$ cat src/rtl/fgcg_sink.sv
// Tail-end receiver for a fine-grained clock-gated pipeline: captures advanced beats
// into a small FIFO, serves a valid/ready consumer and raises back-pressure early.
module fgcg_sink #(
  parameter int DATA_W       = 8,
  parameter int DEPTH        = 4,
  parameter int STALL_MARGIN = 1
) (
  input  logic                     clk,
  input  logic                     rstb,
  input  logic                     valid_in,
  input  logic                     clk_en_in,
  input  logic [DATA_W-1:0]        data_in,
  output logic                     stall_out,
  output logic                     out_valid,
  input  logic                     out_ready,
  output logic [DATA_W-1:0]        out_data,
  output logic [$clog2(DEPTH):0]   count,
  output logic                     overflow,
  output logic [15:0]              beat_cnt
);

  localparam int PTR_W = $clog2(DEPTH);
  localparam int CNT_W = PTR_W + 1;

  logic [DATA_W-1:0] mem [DEPTH];
  logic [PTR_W-1:0]  wp;
  logic [PTR_W-1:0]  rp;
  logic              arr;
  logic              pop;
  logic              push;
  logic              full;

  function automatic logic [CNT_W-1:0] next_count(input logic [CNT_W-1:0] c,
                                                  input logic            do_push,
                                                  input logic            do_pop);
    logic [CNT_W-1:0] n;
    n = c;
    if (do_push && !do_pop)
      n = c + CNT_W'(1);
    else if (do_pop && !do_push)
      n = c - CNT_W'(1);
    return n;
  endfunction

  // A held beat (valid without enable) or a bubble (enable without valid) is not new data.
  assign arr  = valid_in & clk_en_in;
  assign full = (count == CNT_W'(DEPTH));
  assign pop  = out_valid & out_ready;
  assign push = arr & (~full | pop);

  assign out_valid = (count != '0);
  assign out_data  = mem[rp];
  // Driven from registered count only, so upstream controllers see a clean level.
  assign stall_out = ((CNT_W'(DEPTH) - count) <= CNT_W'(STALL_MARGIN));

  always_ff @(posedge clk) begin
    if (rstb) begin
      count    <= '0;
      wp       <= '0;
      rp       <= '0;
      overflow <= 1'b0;
      beat_cnt <= '0;
    end else begin
      if (push) begin
        wp       <= wp + PTR_W'(1);
        beat_cnt <= beat_cnt + 16'd1;
      end
      if (pop)
        rp <= rp + PTR_W'(1);
      count <= next_count(count, push, pop);
      if (arr && !push)
        overflow <= 1'b1;
    end
  end

  // Payload storage carries no reset; only the pointers define what is live.
  always_ff @(posedge clk) begin
    if (push && !rstb)
      mem[wp] <= data_in;
  end

endmodule

$ cat config.mk
export PLATFORM = asap7
export DESIGN_NAME = fgcg_sink
export DESIGN_NICKNAME = d
export VERILOG_FILES = /design/src/rtl/fgcg_sink.sv
export SDC_FILE = /design/constraint.sdc
export NUM_CORES = 1
export LEC_CHECK = 0
export ABC_AREA = 1
export BUFFER_PORTS_ARGS = -buffer_cell BUFx2_ASAP7_75t_R
export CAP_MARGIN = 20
export CORE_MARGIN = 1.2
export CORE_UTILIZATION = 40
export CORNER = BC
export CTS_CLUSTER_DIAMETER = 30
export DETAILED_ROUTE_END_ITERATION = 6
export HOLD_SLACK_MARGIN = 8.0
export PLACE_DENSITY = 0.67
export SYNTH_ARGS = -nofsm -noshare
export SYNTH_HDL_FRONTEND = slang
export SYNTH_SLANG_ARGS = --single-unit
$ cat constraint.sdc
# times in ps, capacitances in fF
create_clock -name clk -period 200 [get_ports clk]
set_input_delay 10 -clock clk [delete_from_list [all_inputs] [get_ports clk]]
set_output_delay 10 -clock clk [all_outputs]
set_load 2 [all_outputs]
$ cat asap7_excerpts/config.mk
# Excerpt of asap7/config.mk
# The design's config.mk overrides what is set with ?=.
export DONT_USE_CELLS          = *x1p*_ASAP7* *xp*_ASAP7*
export DONT_USE_CELLS          += SDF* ICG*
export MIN_ROUTING_LAYER       ?= M2
export MIN_CLK_ROUTING_LAYER   ?= M4
export MAX_ROUTING_LAYER       ?= M7
$ cat asap7_excerpts/tech.lef
# Excerpt of asap7/lef/asap7_tech_1x_201209.lef
LAYER M1
  TYPE ROUTING ;
  DIRECTION VERTICAL ;
  PITCH 0.036 ;
  WIDTH 0.018 ;
END M1
LAYER M2
  TYPE ROUTING ;
  DIRECTION HORIZONTAL ;
  WIDTH 0.018 ;
  PITCH 0.045 0.036 ;
END M2
LAYER M3
  TYPE ROUTING ;
  DIRECTION VERTICAL ;
  PITCH 0.036 ;
  WIDTH 0.018 ;
END M3
LAYER M4
  TYPE ROUTING ;
  DIRECTION HORIZONTAL ;
  PITCH 0.048 ;
  WIDTH 0.024 ;
END M4
LAYER M5
  TYPE ROUTING ;
  DIRECTION VERTICAL ;
  PITCH 0.048 ;
  WIDTH 0.024 ;
END M5
LAYER M6
  TYPE ROUTING ;
  DIRECTION HORIZONTAL ;
  PITCH 0.064 ;
  WIDTH 0.032 ;
END M6
LAYER M7
  TYPE ROUTING ;
  DIRECTION VERTICAL ;
  PITCH 0.064 ;
  WIDTH 0.032 ;
  TYPE ROUTING ;
  DIRECTION VERTICAL ;
END M7
# Excerpt of asap7/lef/asap7sc7p5t_28_R_1x_220121a.lef
SITE asap7sc7p5t
  CLASS CORE ;
  SIZE 0.054 BY 0.270 ;
END asap7sc7p5t
$ cat asap7_excerpts/setRC.tcl
# Excerpt of asap7/setRC.tcl
# Resistance in kohm and capacitance in fF, per um of wire. Final timing uses extracted values instead.
set_layer_rc -layer M2 -resistance 4.62311E-02 -capacitance 1.84542E-01
set_layer_rc -layer M3 -resistance 3.63251E-02 -capacitance 1.53955E-01
set_layer_rc -layer M4 -resistance 2.03083E-02 -capacitance 1.89434E-01
set_layer_rc -layer M5 -resistance 1.93005E-02 -capacitance 1.71593E-01
set_layer_rc -layer M6 -resistance 1.18619E-02 -capacitance 1.76146E-01
set_layer_rc -layer M7 -resistance 1.25311E-02 -capacitance 1.47030E-01
set_wire_rc -signal -resistance 3.23151E-02 -capacitance 1.73323E-01
set_wire_rc -clock -resistance 5.13971E-02 -capacitance 1.44549E-01
$ cat asap7_excerpts/cells.lib
/* Excerpt of the cell library that the flow read, with its values unchanged. Cells: for some kinds
   of gate, the type with the most total area after synthesis of run 1. Some cells of the worst
   setup path after synthesis of run 1 are included. Delay tables are given for some arcs of that
   path, cut to the rows and columns near its slews and loads. Of an arc's conditions, only those
   that set its delay on the path are kept. Further tables are examples, with their first few index
   points only. Units and nominal conditions, the same in each file, are given once. Other cells,
   attributes and tables are omitted. */
/* asap7/lib/NLDM/asap7sc7p5t_AO_RVT_FF_nldm_211120.lib.gz */
library (asap7sc7p5t_AO_RVT_FF_nldm_211120) {
  delay_model : table_lookup;
  capacitive_load_unit (1,ff);
  leakage_power_unit : "1pW";
  time_unit : "1ps";
  voltage_unit : "1V";
  input_threshold_pct_fall : 50;
  input_threshold_pct_rise : 50;
  nom_temperature : 0;
  nom_voltage : 0.77;
  output_threshold_pct_fall : 50;
  output_threshold_pct_rise : 50;
  slew_lower_threshold_pct_fall : 10;
  slew_lower_threshold_pct_rise : 10;
  slew_upper_threshold_pct_fall : 90;
  slew_upper_threshold_pct_rise : 90;
  operating_conditions (PVT_0P77V_0C) {
    process : 1;
    temperature : 0;
    voltage : 0.77;
  }
  power_lut_template (power_template_7x7_x1) {
    variable_1 : input_transition_time;
    variable_2 : total_output_net_capacitance;
  }
  cell (AO21x1_ASAP7_75t_R) {
    area : 0.08748;
    leakage_power () {
      value : 82.0151;
    }
    pin (Y) {
      direction : output;
      function : "(A1 * A2) + (B)";
      internal_power () {
        related_pin : "B";
        when : "(!A1 * !A2)";
        rise_power (power_template_7x7_x1) {
          index_1 ("5, 10");
          index_2 ("0.72, 1.44, 2.88");
          values ( \
            "0.124563, 0.130423, 0.135505", \
            "0.118582, 0.123404, 0.128664" \
          );
        }
      }
    }
    pin (A1) {
      direction : input;
      capacitance : 0.620008;
      rise_capacitance : 0.620008;
      fall_capacitance : 0.611597;
    }
    pin (A2) {
      direction : input;
      capacitance : 0.634173;
      rise_capacitance : 0.634173;
      fall_capacitance : 0.634001;
    }
    pin (B) {
      direction : input;
      capacitance : 0.634463;
      rise_capacitance : 0.626818;
      fall_capacitance : 0.634463;
    }
  }
}
/* asap7/lib/NLDM/asap7sc7p5t_INVBUF_RVT_FF_nldm_220122.lib.gz */
library (asap7sc7p5t_INVBUF_RVT_FF_nldm_211120) {
  lu_table_template (delay_template_7x7_x1) {
    variable_1 : input_net_transition;
    variable_2 : total_output_net_capacitance;
  }
  cell (INVx2_ASAP7_75t_R) {
    area : 0.05832;
    pin (Y) {
      direction : output;
      function : "!A";
      timing () {
        related_pin : "A";
        timing_sense : negative_unate;
        timing_type : combinational;
        cell_fall (delay_template_7x7_x1) {
          index_1 ("20, 40, 80");
          index_2 ("2.88, 5.76, 11.52");
          values ( \
            "9.84565, 14.151, 21.0103", \
            "12.6278, 18.3764, 26.9845", \
            "15.9492, 23.5895, 35.3561" \
          );
        }
      }
    }
    pin (A) {
      direction : input;
      capacitance : 1.32045;
      rise_capacitance : 1.31949;
      fall_capacitance : 1.32045;
    }
  }
}
/* asap7/lib/NLDM/asap7sc7p5t_OA_RVT_FF_nldm_211120.lib.gz */
library (asap7sc7p5t_OA_RVT_FF_nldm_211120) {
  lu_table_template (delay_template_7x7_x1) {
    variable_1 : input_net_transition;
    variable_2 : total_output_net_capacitance;
  }
  cell (OA21x2_ASAP7_75t_R) {
    area : 0.10206;
    pin (Y) {
      direction : output;
      function : "(A1 * B) + (A2 * B)";
      timing () {
        related_pin : "B";
        timing_sense : positive_unate;
        timing_type : combinational;
        when : "(A1 * !A2)";
        cell_rise (delay_template_7x7_x1) {
          index_1 ("10, 20");
          index_2 ("1.44, 2.88");
          values ( \
            "17.1387, 19.688", \
            "18.9316, 21.4773" \
          );
        }
      }
    }
    pin (A1) {
      direction : input;
      capacitance : 0.618357;
      rise_capacitance : 0.61012;
      fall_capacitance : 0.618357;
    }
    pin (A2) {
      direction : input;
      capacitance : 0.64849;
      rise_capacitance : 0.64849;
      fall_capacitance : 0.648421;
    }
    pin (B) {
      direction : input;
      capacitance : 0.636321;
      rise_capacitance : 0.636321;
      fall_capacitance : 0.629252;
    }
  }
}
/* asap7/lib/NLDM/asap7sc7p5t_SIMPLE_RVT_FF_nldm_211120.lib.gz */
library (asap7sc7p5t_SIMPLE_RVT_FF_nldm_250407) {
  lu_table_template (delay_template_7x7) {
    variable_1 : input_net_transition;
    variable_2 : total_output_net_capacitance;
  }
  cell (NAND2x1_ASAP7_75t_R) {
    area : 0.08748;
    cell_leakage_power : 73.0228;
    leakage_power () {
      value : 73.0228;
    }
    pin (Y) {
      direction : output;
      function : "(!A) + (!B)";
    }
    pin (A) {
      direction : input;
      capacitance : 1.07898;
      rise_capacitance : 1.07898;
      fall_capacitance : 1.04531;
    }
    pin (B) {
      direction : input;
      capacitance : 1.08055;
      rise_capacitance : 1.07894;
      fall_capacitance : 1.08055;
    }
  }
  cell (NAND2x2_ASAP7_75t_R) {
    area : 0.1458;
    pin (Y) {
      direction : output;
      function : "(!A) + (!B)";
      timing () {
        related_pin : "B";
        timing_sense : negative_unate;
        timing_type : combinational;
        cell_fall (delay_template_7x7) {
          index_1 ("10, 20, 40, 80");
          index_2 ("2.88, 5.76, 11.52, 23.04");
          values ( \
            "8.18775, 11.2237, 17.1119, 28.8092", \
            "10.1078, 13.9841, 20.1783, 31.9038", \
            "12.4305, 17.5801, 25.558, 38.0818", \
            "14.888, 21.7986, 32.4248, 48.6971" \
          );
        }
      }
    }
    pin (A) {
      direction : input;
      capacitance : 2.09909;
      rise_capacitance : 2.09909;
      fall_capacitance : 2.03619;
    }
    pin (B) {
      direction : input;
      capacitance : 2.22176;
      rise_capacitance : 2.21795;
      fall_capacitance : 2.22176;
    }
  }
  cell (NOR2x1_ASAP7_75t_R) {
    area : 0.08748;
    pin (Y) {
      direction : output;
      function : "(!A * !B)";
      timing () {
        related_pin : "B";
        timing_sense : negative_unate;
        timing_type : combinational;
        cell_rise (delay_template_7x7) {
          index_1 ("10, 20, 40");
          index_2 ("1.44, 2.88, 5.76");
          values ( \
            "9.4301, 13.2457, 20.7021", \
            "11.9025, 16.3684, 23.8618", \
            "15.1058, 20.9371, 30.0901" \
          );
        }
      }
    }
    pin (A) {
      direction : input;
      capacitance : 1.08944;
      rise_capacitance : 1.05275;
      fall_capacitance : 1.08944;
    }
    pin (B) {
      direction : input;
      capacitance : 1.10419;
      rise_capacitance : 1.10419;
      fall_capacitance : 1.10223;
    }
  }
}
/* asap7/lib/NLDM/asap7sc7p5t_SEQ_RVT_FF_nldm_220123.lib */
library (asap7sc7p5t_SEQ_RVT_FF_nldm_220123) {
  lu_table_template (delay_template_7x7) {
    variable_1 : input_net_transition;
    variable_2 : total_output_net_capacitance;
  }
  power_lut_template (passive_power_template_7x1) {
    variable_1 : input_transition_time;
  }
  cell (DFFHQNx1_ASAP7_75t_R) {
    area : 0.2916;
    leakage_power () {
      value : 150.698;
    }
    pin (QN) {
      direction : output;
      function : "IQN";
      timing () {
        related_pin : "CLK";
        timing_sense : non_unate;
        timing_type : rising_edge;
        cell_rise (delay_template_7x7) {
          index_1 ("5, 10");
          index_2 ("2.88, 5.76");
          values ( \
            "42.5329, 51.6495", \
            "44.0722, 53.2093" \
          );
        }
      }
    }
    pin (CLK) {
      direction : input;
      capacitance : 0.52201;
      rise_capacitance : 0.517449;
      fall_capacitance : 0.52201;
      internal_power () {
        when : "(!D * !QN)";
        fall_power (passive_power_template_7x1) {
          index_1 ("5, 10");
          values ( \
            "0.729938, 0.724046" \
          );
        }
      }
    }
    pin (D) {
      direction : input;
      capacitance : 0.62135;
      rise_capacitance : 0.62135;
      fall_capacitance : 0.619256;
    }
    ff (IQN,IQNN) {
      clocked_on : "CLK";
      next_state : "!D";
    }
  }
}
-- Use of the excerpt's cells after synthesis of run 1
- instances and area (cell type ; number ; area (µm²)):
    DFFHQNx1 ; 58 ; 16.913
    AO21x1 ; 50 ; 4.374
    NAND2x1 ; 45 ; 3.937
    NOR2x1 ; 44 ; 3.849
    OA21x2 ; 20 ; 2.041
    NAND2x2 ; 2 ; 0.292
    INVx2 ; 1 ; 0.058
    types not in the excerpt (17) ; 100 ; 8.704
    total ; 320 ; 40.168

-- Cell delays on the worst setup path before layout of run 1
Ideal clock, no wire load.
- path kind: register to register
- launch clock arrival: 0.0 ps
- arc by arc (cell type ; pins ; transitions ; input transition (ps) ; fanout ; load capacitance (fF) ; arc delay (ps) ; output arrival (ps)):
    DFFHQNx1 ; CLK->QN ; rise->rise ; 0.0 ; 4 ; 5.06 ; 47.9 ; 47.9
    INVx2 ; A->Y ; rise->fall ; 38.1 ; 5 ; 6.45 ; 19.0 ; 66.8
    NAND3x1 ; A->Y ; fall->rise ; 23.9 ; 1 ; 1.08 ; 13.3 ; 80.1
    OAI21x1 ; A2->Y ; rise->fall ; 19.5 ; 5 ; 5.47 ; 18.6 ; 98.8
    NOR2x1 ; B->Y ; fall->rise ; 29.4 ; 2 ; 2.90 ; 18.6 ; 117.4
    NAND2x2 ; B->Y ; rise->fall ; 24.9 ; 7 ; 7.18 ; 16.5 ; 133.9
    BUFx3 ; A->Y ; fall->fall ; 22.7 ; 10 ; 7.35 ; 23.2 ; 157.0
    NAND2x1 ; B->Y ; fall->rise ; 15.6 ; 1 ; 0.64 ; 8.8 ; 165.8
    OA21x2 ; B->Y ; rise->rise ; 12.0 ; 1 ; 0.62 ; 16.0 ; 181.9
- arrival time: 181.9 ps
- required time: 185.0 ps
- setup slack: 3.1 ps

==> impl_metrics.py, run 1 <==
metrics = {
    "placed_design": {
        "globalplace.congestion": 0.526,
        "io_buffers": 42,
        "hpwl_um": 497,
        "dpl_cell_area_um2": 44.6,
    },
    "timing": {
        "max_freq_ghz": 5.24,
        "grt_setup_unrepaired": "no",
        "clock_skew_ps": 3.63,
        "slew-limit-headroom_pct": 81.2,
        "finalSetupViolations": 0,
        "worstMarginPinSlew_ps": 60.2,
        "drv_slew": 0,
        "finalHoldViolCount": 0,
        "fin_crit_sh_pct": 95.4,
        "fin_crit_ps": 191,
        "setup_tns_ps": 0,
    },
    "clock_network": {
        "cts_tree": "built",
        "cts-buffers-inserted": 9,
        "clk_pin_slew_ps": 22,
        "clk-insertion-delay-late_ps": 44,
        "cts_root_buf": "BUFx2",
        "clock_path_buffers": 2,
        "h-tree-depth": 3,
        "clock-sinks": 58,
    },
    "logic_synthesis": {
        "synth-seq-cells": 58,
        "syn_inst": 320,
        "synth_cell_types": 24,
        "syn-cell-area_um2": 40.2,
        "ys_warn_count": 1,
        "synth_seq_area_share_pct": 42.1,
        "synth_fa_ha_area_share_pct": 0,
        "synth_fp_nets": 333,
        "synth-xor-area-share_pct": 0,
        "synth_comb_area_leader": "simple AND/OR/NAND/NOR gates",
        "synth_compound_gate_area_share_pct": 21.7,
        "synth-simple-area-share_pct": 28.2,
        "avgSynthCellArea_um2": 0.126,
    },
    "critical_path": {
        "crit_chain": "INVx2 > NAND3x1 > OAI21x1 > NOR2x1 > NAND2x2 > OA21x2",
        "critPathTopFamily": "simple AND/OR/NAND/NOR gates",
        "required_ps": 236,
        "path_buf_inv": 1,
        "slowest_stage": "DFFHQNx1",
        "critPathMaxStageDelay_ps": 54,
        "arrival_ps": 227,
        "critPathKind": "reg -> reg",
        "crit_path_end_kind": "register",
        "crit_path_max_fanout": 16,
        "startpoint_type": "register",
    },
    "floorplan": {
        "coreArea_um2": 96.6,
        "initial_core_util_pct": 41.6,
        "die_height_um": 12.4,
        "die_x_um": 12.4,
        "io_pins": 43,
        "rows": 36,
        "dieArea_um2": 154,
    },
    "drt": {
        "wl_m2_um": 276,
        "vias_per_cell": 5.74,
        "wl_m4_um": 73,
        "route.detailed.drc": 0,
        "dr.pass1.iters": 3,
        "ant_nets": 0,
        "m3_length_um": 337,
        "drtIter0Drc": 58,
        "wirelength_um": 706,
        "wl_per_cell_um": 1.47,
        "vias": 2759,
    },
    "global_route": {
        "grt_pass1_wl_mm": 1.17,
        "grt_pass1_vias": 2772,
        "grt_use_total_pct": 5.89,
        "overflow": 0,
        "grt_start_max_net_pins": 22,
    },
    "layout": {
        "drive_gt1_share_pct": 34.0,
        "design_area_um2": 48.6,
        "final_common_cell": "BUFx2",
        "num-nets-final": 417,
        "area_growth_pct": 20.9,
        "diodes": 0,
        "layout_common_cells": "BUFx2, DFFHQNx1, AO21x1, NAND2x1, NOR2x1",
    },
    "power_and_ir_drop": {
        "leakage_nw": 29.0,
        "power_density_mw_per_mm2": 28500,
        "ir_drop_mv": 7.82,
        "p_total_mw": 1.38,
    },
    "flow_run": {
        "max_cap_violations": 0,
    },
    "status": {
        "status": "complete, no violations",
    },
    "worst_hold_path": {
        "hp-class": "in -> reg",
    },
}
## metrics by stage
stage	setup WS, ps	util (%)	instances	hold WS (ps)
after global routing	1.15	50.3	481	10.7
after global placement	7.24	46.2	431	23.5
final	9.25	50.3	481	11.4
after CTS	3.54	50.0	478	8.31
after detailed placement	1.60	46.2	431	23.6
after floorplan	3.09	-	320	4.73
## worst paths after layout
check,endpoint,cells after the start,slack (ps),from
min,beat_cnt[0]$_SDFFE_PP0P_,5,11,out_ready
max reg2reg,mem[3][3]$_DFFE_PP_,6,9,count[2]$_SDFFE_PP0P_
max,mem[3][3]$_DFFE_PP_,6,9,count[2]$_SDFFE_PP0P_
min reg2reg,register,1,41,rp[1]$_SDFFE_PP0P_
## worst reg2reg max path: stages (launching register included)
cell and delay, ps:
DFFHQNx1 54, INVx2 13, NAND3x1 9, OAI21x1 24
NOR2x1 22, NAND2x2 33, OA21x2 27
## final cells by class
cell class / count / area (um^2)
timing repair buffer: 86 / 6.44
fill: 506 / 48.0
inverter: 37 / 1.65
tap: 72 / 2.10
sequential: 58 / 16.9
multi-input combinational: 212 / 20.0
clock buffer: 15 / 1.34
clock inverter: 1 / 0.0729
## routing by layer
metal  global-route usage [%]  share of wire, %  vias up
M7                          0                 0        -
M6                          0                 0        0
M4                       3.35                10       24
M5                       1.62               2.8        0
M1                          -                 -     1195
M3                       11.8                48      115
M2                       12.0                39     1425
## state kept, by name, summed over array words and instances (netlist names), named ones only
| signal | count |
|---|---|
| wp | 2 |
| count | 3 |
| rp | 2 |
| mem | 32 |
| overflow | 1 |
| beat_cnt | 16 |
## logic make-up after synthesis
logic type / count (synthesis)
and+or+nand+nor: 122
AOI/OAI and AO/OA: 90
DFF: 58
buffers and inverters: 50
## what timing repair did
action / in CTS / in global routing
setup buffers: 0 / 2
hold buffers: 31 / 1
gates cloned: 0 / 0
pin swaps: 0 / 1
resized for setup: 1 / 1
endpoints found under the setup margin: 8 / 14
endpoints found under the hold margin: 41 / 1
## Yosys cell counts
cell | number | area share, %
AOI21x1 | 5 | 1.5
BUFx2 | 6 | 1.1
AO21x2 | 3 | 0.76
AND4x1 | 1 | 0.25
NOR2x1 | 44 | 9.6
INVx1 | 36 | 3.9
NAND2x1 | 45 | 9.8
AND3x1 | 14 | 3.0
AO21x1 | 50 | 11
BUFx6f | 3 | 1.1
NOR3x1 | 1 | 0.40
BUFx4f | 1 | 0.29
AND2x2 | 7 | 1.5
NAND3x1 | 5 | 2.0
OR2x2 | 1 | 0.22
BUFx3 | 1 | 0.22
NOR2x2 | 1 | 0.36
BUFx12f | 2 | 1.3
INVx2 | 1 | 0.15
OAI21x1 | 12 | 3.5
DFFHQNx1 | 58 | 42
OA21x2 | 20 | 5.1
OR4x1 | 1 | 0.25
NAND2x2 | 2 | 0.73
## where the power goes
group	internal (mW)	total, mW	switching, mW
clock network	0.138	0.297	0.159
registers	0.560	0.619	0.0592
logic	0.243	0.466	0.223
total	0.942	1.38	0.441
(Power assumes the default switching activity.)
==> run 2: changes to the inputs <==
--- a/config.mk
+++ b/config.mk
@@ -11,6 +11,7 @@
 export CORE_MARGIN = 1.2
 export CORE_UTILIZATION = 40
 export CORNER = BC
+export CTS_BUF_LIST = BUFx8_ASAP7_75t_R
 export CTS_CLUSTER_DIAMETER = 30
 export DETAILED_ROUTE_END_ITERATION = 6
 export HOLD_SLACK_MARGIN = 8.0
==> impl_metrics.py, run 2 (synthesis gave the netlist of run 1 again) <==
metrics = {
    "status": {
        "status": "complete, no violations",
    },
    "power_and_ir_drop": {
        "ir_drop_mv": 7.74,
        "leakage_nw": 29.4,
        "power_density_mw_per_mm2": 31200,
        "p_total_mw": 1.51,
    },
    "floorplan": {
        "io_pins": 43,
        "rows": 36,
        "coreArea_um2": 96.6,
        "die_height_um": 12.4,
        "die_x_um": 12.4,
        "initial_core_util_pct": 41.6,
        "dieArea_um2": 154,
    },
    "layout": {
        "seq_area_um2": 16.9,
        "fill_cells": 510,
        "design_area_um2": 48.5,
        "multi_input_area_um2": 20.0,
        "largest-register": "mem",
        "diodes": 0,
        "reg_top3": "mem: 32 flops, beat_cnt: 16 flops, count: 3 flops",
        "num-nets-final": 406,
        "drive_gt1_share_pct": 31.4,
        "area_growth_pct": 20.8,
        "largest_reg_flops": 32,
        "layout_common_cells": "BUFx2, DFFHQNx1, AO21x1, NAND2x1, NOR2x1",
        "final_common_cell": "BUFx2",
    },
    "placed_design": {
        "dpl_cell_area_um2": 44.6,
        "globalplace.congestion": 0.526,
        "pre_cts_slack_ps": 1.60,
        "io_buffers": 42,
        "hpwl_um": 497,
    },
    "timing": {
        "slew-limit-headroom_pct": 80.9,
        "drv_slew": 0,
        "fin_crit_sh_pct": 95.5,
        "max_freq_ghz": 5.24,
        "clock_skew_ps": 2.13,
        "worstMarginPinSlew_ps": 61.1,
        "finalHoldViolCount": 0,
        "setup_ws_ps": 9.03,
        "fin_crit_ps": 191,
        "finalSetupViolations": 0,
        "setup_tns_ps": 0,
        "holdWs_ps": 12.7,
        "grt_setup_unrepaired": "no",
    },
    "clock_network": {
        "cts-buffers-inserted": 9,
        "cts_root_buf": "BUFx8",
        "clk_pin_slew_ps": 10,
        "clock_path_buffers": 2,
        "clk-insertion-delay-late_ps": 40,
        "clock-sinks": 58,
        "h-tree-depth": 3,
        "cts_tree": "built",
    },
    "global_route": {
        "grt_start_max_net_pins": 22,
        "grt_use_total_pct": 5.83,
        "overflow": 0,
        "grt_pass1_vias": 2725,
        "grt_pass1_wl_mm": 1.15,
    },
    "flow_run": {
        "max_cap_violations": 0,
    },
    "drt": {
        "vias": 2728,
        "wl_per_cell_um": 1.49,
        "dr.pass1.iters": 2,
        "route.detailed.drc": 0,
        "drtIter0Drc": 61,
        "vias_per_cell": 5.80,
        "wirelength_um": 698,
        "ant_nets": 0,
    },
    "critical_path": {
        "required_ps": 235,
        "startpoint_type": "register",
        "crit_path_max_fanout": 16,
        "arrival_ps": 226,
        "crit_path_end_kind": "register",
        "critPathKind": "reg -> reg",
    },
    "worst_hold_path": {
        "hp-class": "in -> reg",
    },
}
-- run 2: changes by cell type in the layout (fill, tap and decap cells not counted), sizes merged --
| cell | delta |
|---|---|
| INV | +4 |
| BUF | -15 |
-- run 2: cell type report --
type / count / area share [%]
Clock buffer: 11 / 3.97
Sequential cell: 58 / 34.9
Clock inverter: 5 / 0.541
Tap cell: 72 / 4.33
Multi-Input combinational cell: 212 / 41.2
Inverter: 37 / 3.39
Timing Repair Buffer: 75 / 11.7
-- run 2: routing by layer --
layer  global-route usage (%)  routed length (um)  up-vias
M1                          -                   -     1173
M2                       11.8                 280     1429
M3                       11.5                 329       99
M4                       3.28                  66       27
M5                       2.03                  22        0
M6                          0                   0        0
M7                          0                   0        -
-- run 2: per-stage QoR --
step                      std cells  util (%)
final                           470      50.3
after global routing            470      50.3
after CTS                       467      50.0
after detailed placement        431      46.2
after global placement          431      46.2
after floorplan                 320         -
-- run 2: path summary, 6_finish.rpt --
path	to	from	slack, ps	cells after the start
worst max-delay path	mem[0][7]$_DFFE_PP_	count[0]$_SDFFE_PP0P_	9	7
worst min-delay path	mem[0][1]$_DFFE_PP_	data_in[1]	13	4
worst max register to register	mem[0][7]$_DFFE_PP_	count[0]$_SDFFE_PP0P_	9	7
worst min register to register	beat_cnt[4]$_SDFFE_PP0P_	beat_cnt[4]$_SDFFE_PP0P_	42	1
-- run 2: repair_timing --
action | in CTS | in global routing
hold buffers | 20 | 0
endpoints found under the hold margin | 38 | 0
endpoints found under the setup margin | 0 | 18
resized for setup | 0 | 2
setup buffers | 0 | 3
-- run 2: critical path, cell delays in order (launching register included) --
cell and delay [ps]:
DFFHQNx1 48, NAND2x2 18, NOR2x2 12, AOI21x1 24
AND3x1 24, BUFx3 24, NOR2x1 11, AO21x2 19
-- run 2: report_power, final --
group	switching (mW)	internal, mW
registers	0.0583	0.565
logic	0.223	0.244
clock network	0.168	0.254
total	0.449	1.06
==> run 3: changes to the inputs <==
==> config.mk (replaced) <==
export PLATFORM = asap7
export DESIGN_NAME = fgcg_sink
export DESIGN_NICKNAME = d
export VERILOG_FILES = /design/src/rtl/fgcg_sink.sv
export SDC_FILE = /design/constraint.sdc
export NUM_CORES = 1
export LEC_CHECK = 0
export ABC_AREA = 0
export BUFFER_PORTS_ARGS = -buffer_cell BUFx2_ASAP7_75t_R
export CAP_MARGIN = 20
export CORE_MARGIN = 1.2
export CORE_UTILIZATION = 50
export CORNER = BC
export CTS_BUF_LIST = BUFx8_ASAP7_75t_R
export CTS_CLUSTER_DIAMETER = 30
export DETAILED_ROUTE_END_ITERATION = 6
export HOLD_SLACK_MARGIN = 8.0
export PLACE_DENSITY = 0.79
export SYNTH_ARGS = -nofsm -noshare
export SYNTH_HDL_FRONTEND = slang
export SYNTH_SLANG_ARGS = --single-unit
==> impl_metrics.py, run 3 <==
metrics = {
    "status": {
        "status": "complete, no violations",
    },
    "critical_path": {
        "slowest_stage": "DFFHQNx1",
        "required_ps": 190,
        "regToRegEndpoint": "mem[1][5]$_DFFE_PP_",
        "crit_chain": "BUFx4f > NAND2x1 > OA211x2 > AO21x1 > BUFx2",
        "crit_path_max_fanout": 32,
        "critPathKind": "reg -> out",
        "path_buf_inv": 2,
        "critPathTopFamily": "buffers and inverters",
        "reg2reg_slack_ps": 11,
        "critPathMaxStageDelay_ps": 37,
        "rr_startpoint": "count[2]$_SDFFE_PP0P_",
        "r2r_cells": 5,
        "arrival_ps": 183,
        "startpoint_type": "register",
        "crit_path_end_kind": "output port",
        "crit_cells": 5,
    },
    "power_and_ir_drop": {
        "ir_drop_mv": 8.97,
        "leakage_nw": 30.7,
        "power_density_mw_per_mm2": 24600,
        "p_total_mw": 1.23,
    },
    "timing": {
        "drv_slew": 0,
        "clock_skew_ps": 1.74,
        "max_freq_ghz": 5.18,
        "fin_crit_ps": 193,
        "finalSetupViolations": 0,
        "finalHoldViolCount": 0,
        "setup_tns_ps": 0,
        "slew-limit-headroom_pct": 77.8,
        "fin_crit_sh_pct": 96.6,
        "worstMarginPinSlew_ps": 70.9,
        "grt_setup_unrepaired": "no",
    },
    "clock_network": {
        "clock-sinks": 58,
        "cts_tree": "built",
        "h-tree-depth": 3,
        "clock_path_buffers": 2,
        "clk-insertion-delay-late_ps": 39,
        "cts-buffers-inserted": 9,
        "clk_pin_slew_ps": 10,
        "cts_root_buf": "BUFx8",
    },
    "logic_synthesis": {
        "ys_top_cells_by_area": "DFFHQNx1, AO21x1, AND3x1, INVx1, NAND2x1",
        "synth_fp_nets": 355,
        "ys_top_cells_by_count": "DFFHQNx1, INVx1, AO21x1, AND3x1, NAND2x1",
        "yosys.area.top_type": "DFFHQNx1",
        "synth-seq-cells": 58,
        "syn-cell-area_um2": 41.9,
        "netlist.area_leader.share_pct": 40.4,
        "synth_ff_type": "DFFHQNx1",
        "ys_warn_count": 1,
        "synth_cell_types": 28,
        "synth_seq_area_share_pct": 40.4,
        "async_reset_ff_share_pct": 0,
        "synth.most_common_cell": "DFFHQNx1",
        "syn_inst": 342,
        "avgSynthCellArea_um2": 0.122,
    },
    "drt": {
        "dr.pass1.iters": 4,
        "route.detailed.drc": 0,
        "wl_per_cell_um": 1.70,
        "wl_m4_um": 84,
        "m3_length_um": 383,
        "wirelength_um": 804,
        "wl_m2_um": 311,
        "drtIter0Drc": 85,
        "ant_nets": 0,
        "vias": 3146,
        "vias_per_cell": 6.64,
    },
    "global_route": {
        "grt_use_total_pct": 7.59,
        "grt_pass1_wl_mm": 1.33,
        "grt_start_max_net_pins": 37,
        "grt_pass1_vias": 2983,
        "overflow": 0,
    },
    "floorplan": {
        "io_pins": 43,
        "dieArea_um2": 133,
        "die_x_um": 11.5,
        "die_height_um": 11.5,
        "rows": 33,
        "initial_core_util_pct": 51.8,
        "coreArea_um2": 80.8,
    },
    "placed_design": {
        "io_buffers": 42,
        "hpwl_um": 578,
        "globalplace.congestion": 0.548,
    },
    "layout": {
        "multi_input_area_um2": 21.1,
        "largest_reg_flops": 32,
        "reg_top3": "mem: 32 flops, beat_cnt: 16 flops, count: 3 flops",
        "area_growth_pct": 19.6,
        "seq_area_um2": 16.9,
        "largest-register": "mem",
        "final_common_cell": "INVx1",
        "diodes": 0,
        "fill_cells": 442,
        "layout_common_cells": "INVx1, DFFHQNx1, AO21x1, BUFx2, AND3x1",
        "drive_gt1_share_pct": 28.7,
        "num-nets-final": 416,
    },
    "worst_hold_path": {
        "min_path_cells": 4,
        "hold_end": "mem[3][4]$_DFFE_PP_",
        "hp-class": "in -> reg",
        "hp-start": "data_in[4]",
    },
    "flow_run": {
        "max_cap_violations": 0,
    },
}
-- run 3: cell count changes in the layout (fill, tap and decap cells not counted), sizes merged, moves of 8 or more --
cell / change
NAND2: -31
OAI21: -8
OA211: +12
OR3: +10
OA21: -14
NOR2: -30
INV: +18
AND3: +32
-- run 3: cell families (layout without fill, tap and decap cells) --
| kind of cell | after synthesis | count (layout) | synth area share, % |
|---|---|---|---|
| compound gates | 92 | 92 | 23.5 |
| xor+xnor | 4 | 4 | 1.53 |
| flops | 58 | 58 | 40.4 |
| simple gates | 114 | 114 | 25.3 |
| buf+inv | 74 | 140 | 9.20 |
-- run 3: routing by layer --
| layer | part of all wire [%] | track usage, % | up-vias |
|---|---|---|---|
| M7 | 0 | 0 | - |
| M6 | 0 | 0 | 0 |
| M5 | 3.1 | 2.93 | 0 |
| M4 | 10 | 2.66 | 23 |
| M3 | 48 | 15.1 | 181 |
| M2 | 39 | 16.4 | 1659 |
| M1 | - | - | 1283 |
-- run 3: layout make-up --
class                   instances  area share [%]
clock inverters                 3           0.320
repair buffers                 67            10.4
well taps                      66            3.85
flip-flops and latches         58            33.8
multi-input cells             210            42.1
clock buffers                  13            4.54
inverters                      57            4.98
-- run 3: stage by stage --
step / utilization, % / hold slack, ps / instance area, um^2 / worst slack, ps / instances
2_1_floorplan: - / 15.6 / 41.9 / 1.16 / 342
3_3_place_gp: 57.6 / 28.7 / 46.6 / 19.8 / 444
3_5_place_dp: 57.6 / 28.7 / 46.6 / 17.4 / 444
4_1_cts: 61.9 / 8.08 / 50.0 / 2.40 / 474
5_1_grt: 61.9 / 8.26 / 50.1 / 1.39 / 474
6_report: 61.9 / 9.09 / 50.1 / 6.79 / 474
-- run 3: timing repair --
item / 4_1_cts / 5_1_grt
endpoints found under the setup margin: 0 / 7
gates resized for setup: 0 / 2
hold buffers: 14 / 0
hold endpoints to repair: 40 / 0
setup buffers: 0 / 0
-- run 3: worst min-delay path, delay by kind of cell --
kind                   cells  cell delay (ps)
and+or+nand+nor            1               11
AOI/OAI and AO/OA          1               12
buffers and inverters      2               25
-- run 3: power by group --
group / internal, mW / switching (mW) / total, mW
logic: 0.111 / 0.105 / 0.216
clock network: 0.296 / 0.165 / 0.461
registers: 0.525 / 0.0304 / 0.555
total: 0.932 / 0.300 / 1.23
-- run 3: worst max path at each step --
stage / slack [ps] / start / endpoint
3_5_place_dp: 17 / count[2]$_SDFFE_PP0P_ / mem[1][5]$_DFFE_PP_
5_1_grt: 1 / register / out_data[7]
6_report: 7 / register / out_data[7]
2_1_floorplan: 1 / count[0]$_SDFFE_PP0P_ / mem[2][1]$_DFFE_PP_
3_3_place_gp: 20 / count[0]$_SDFFE_PP0P_ / mem[1][3]$_DFFE_PP_
4_1_cts: 2 / register / out_data[7]
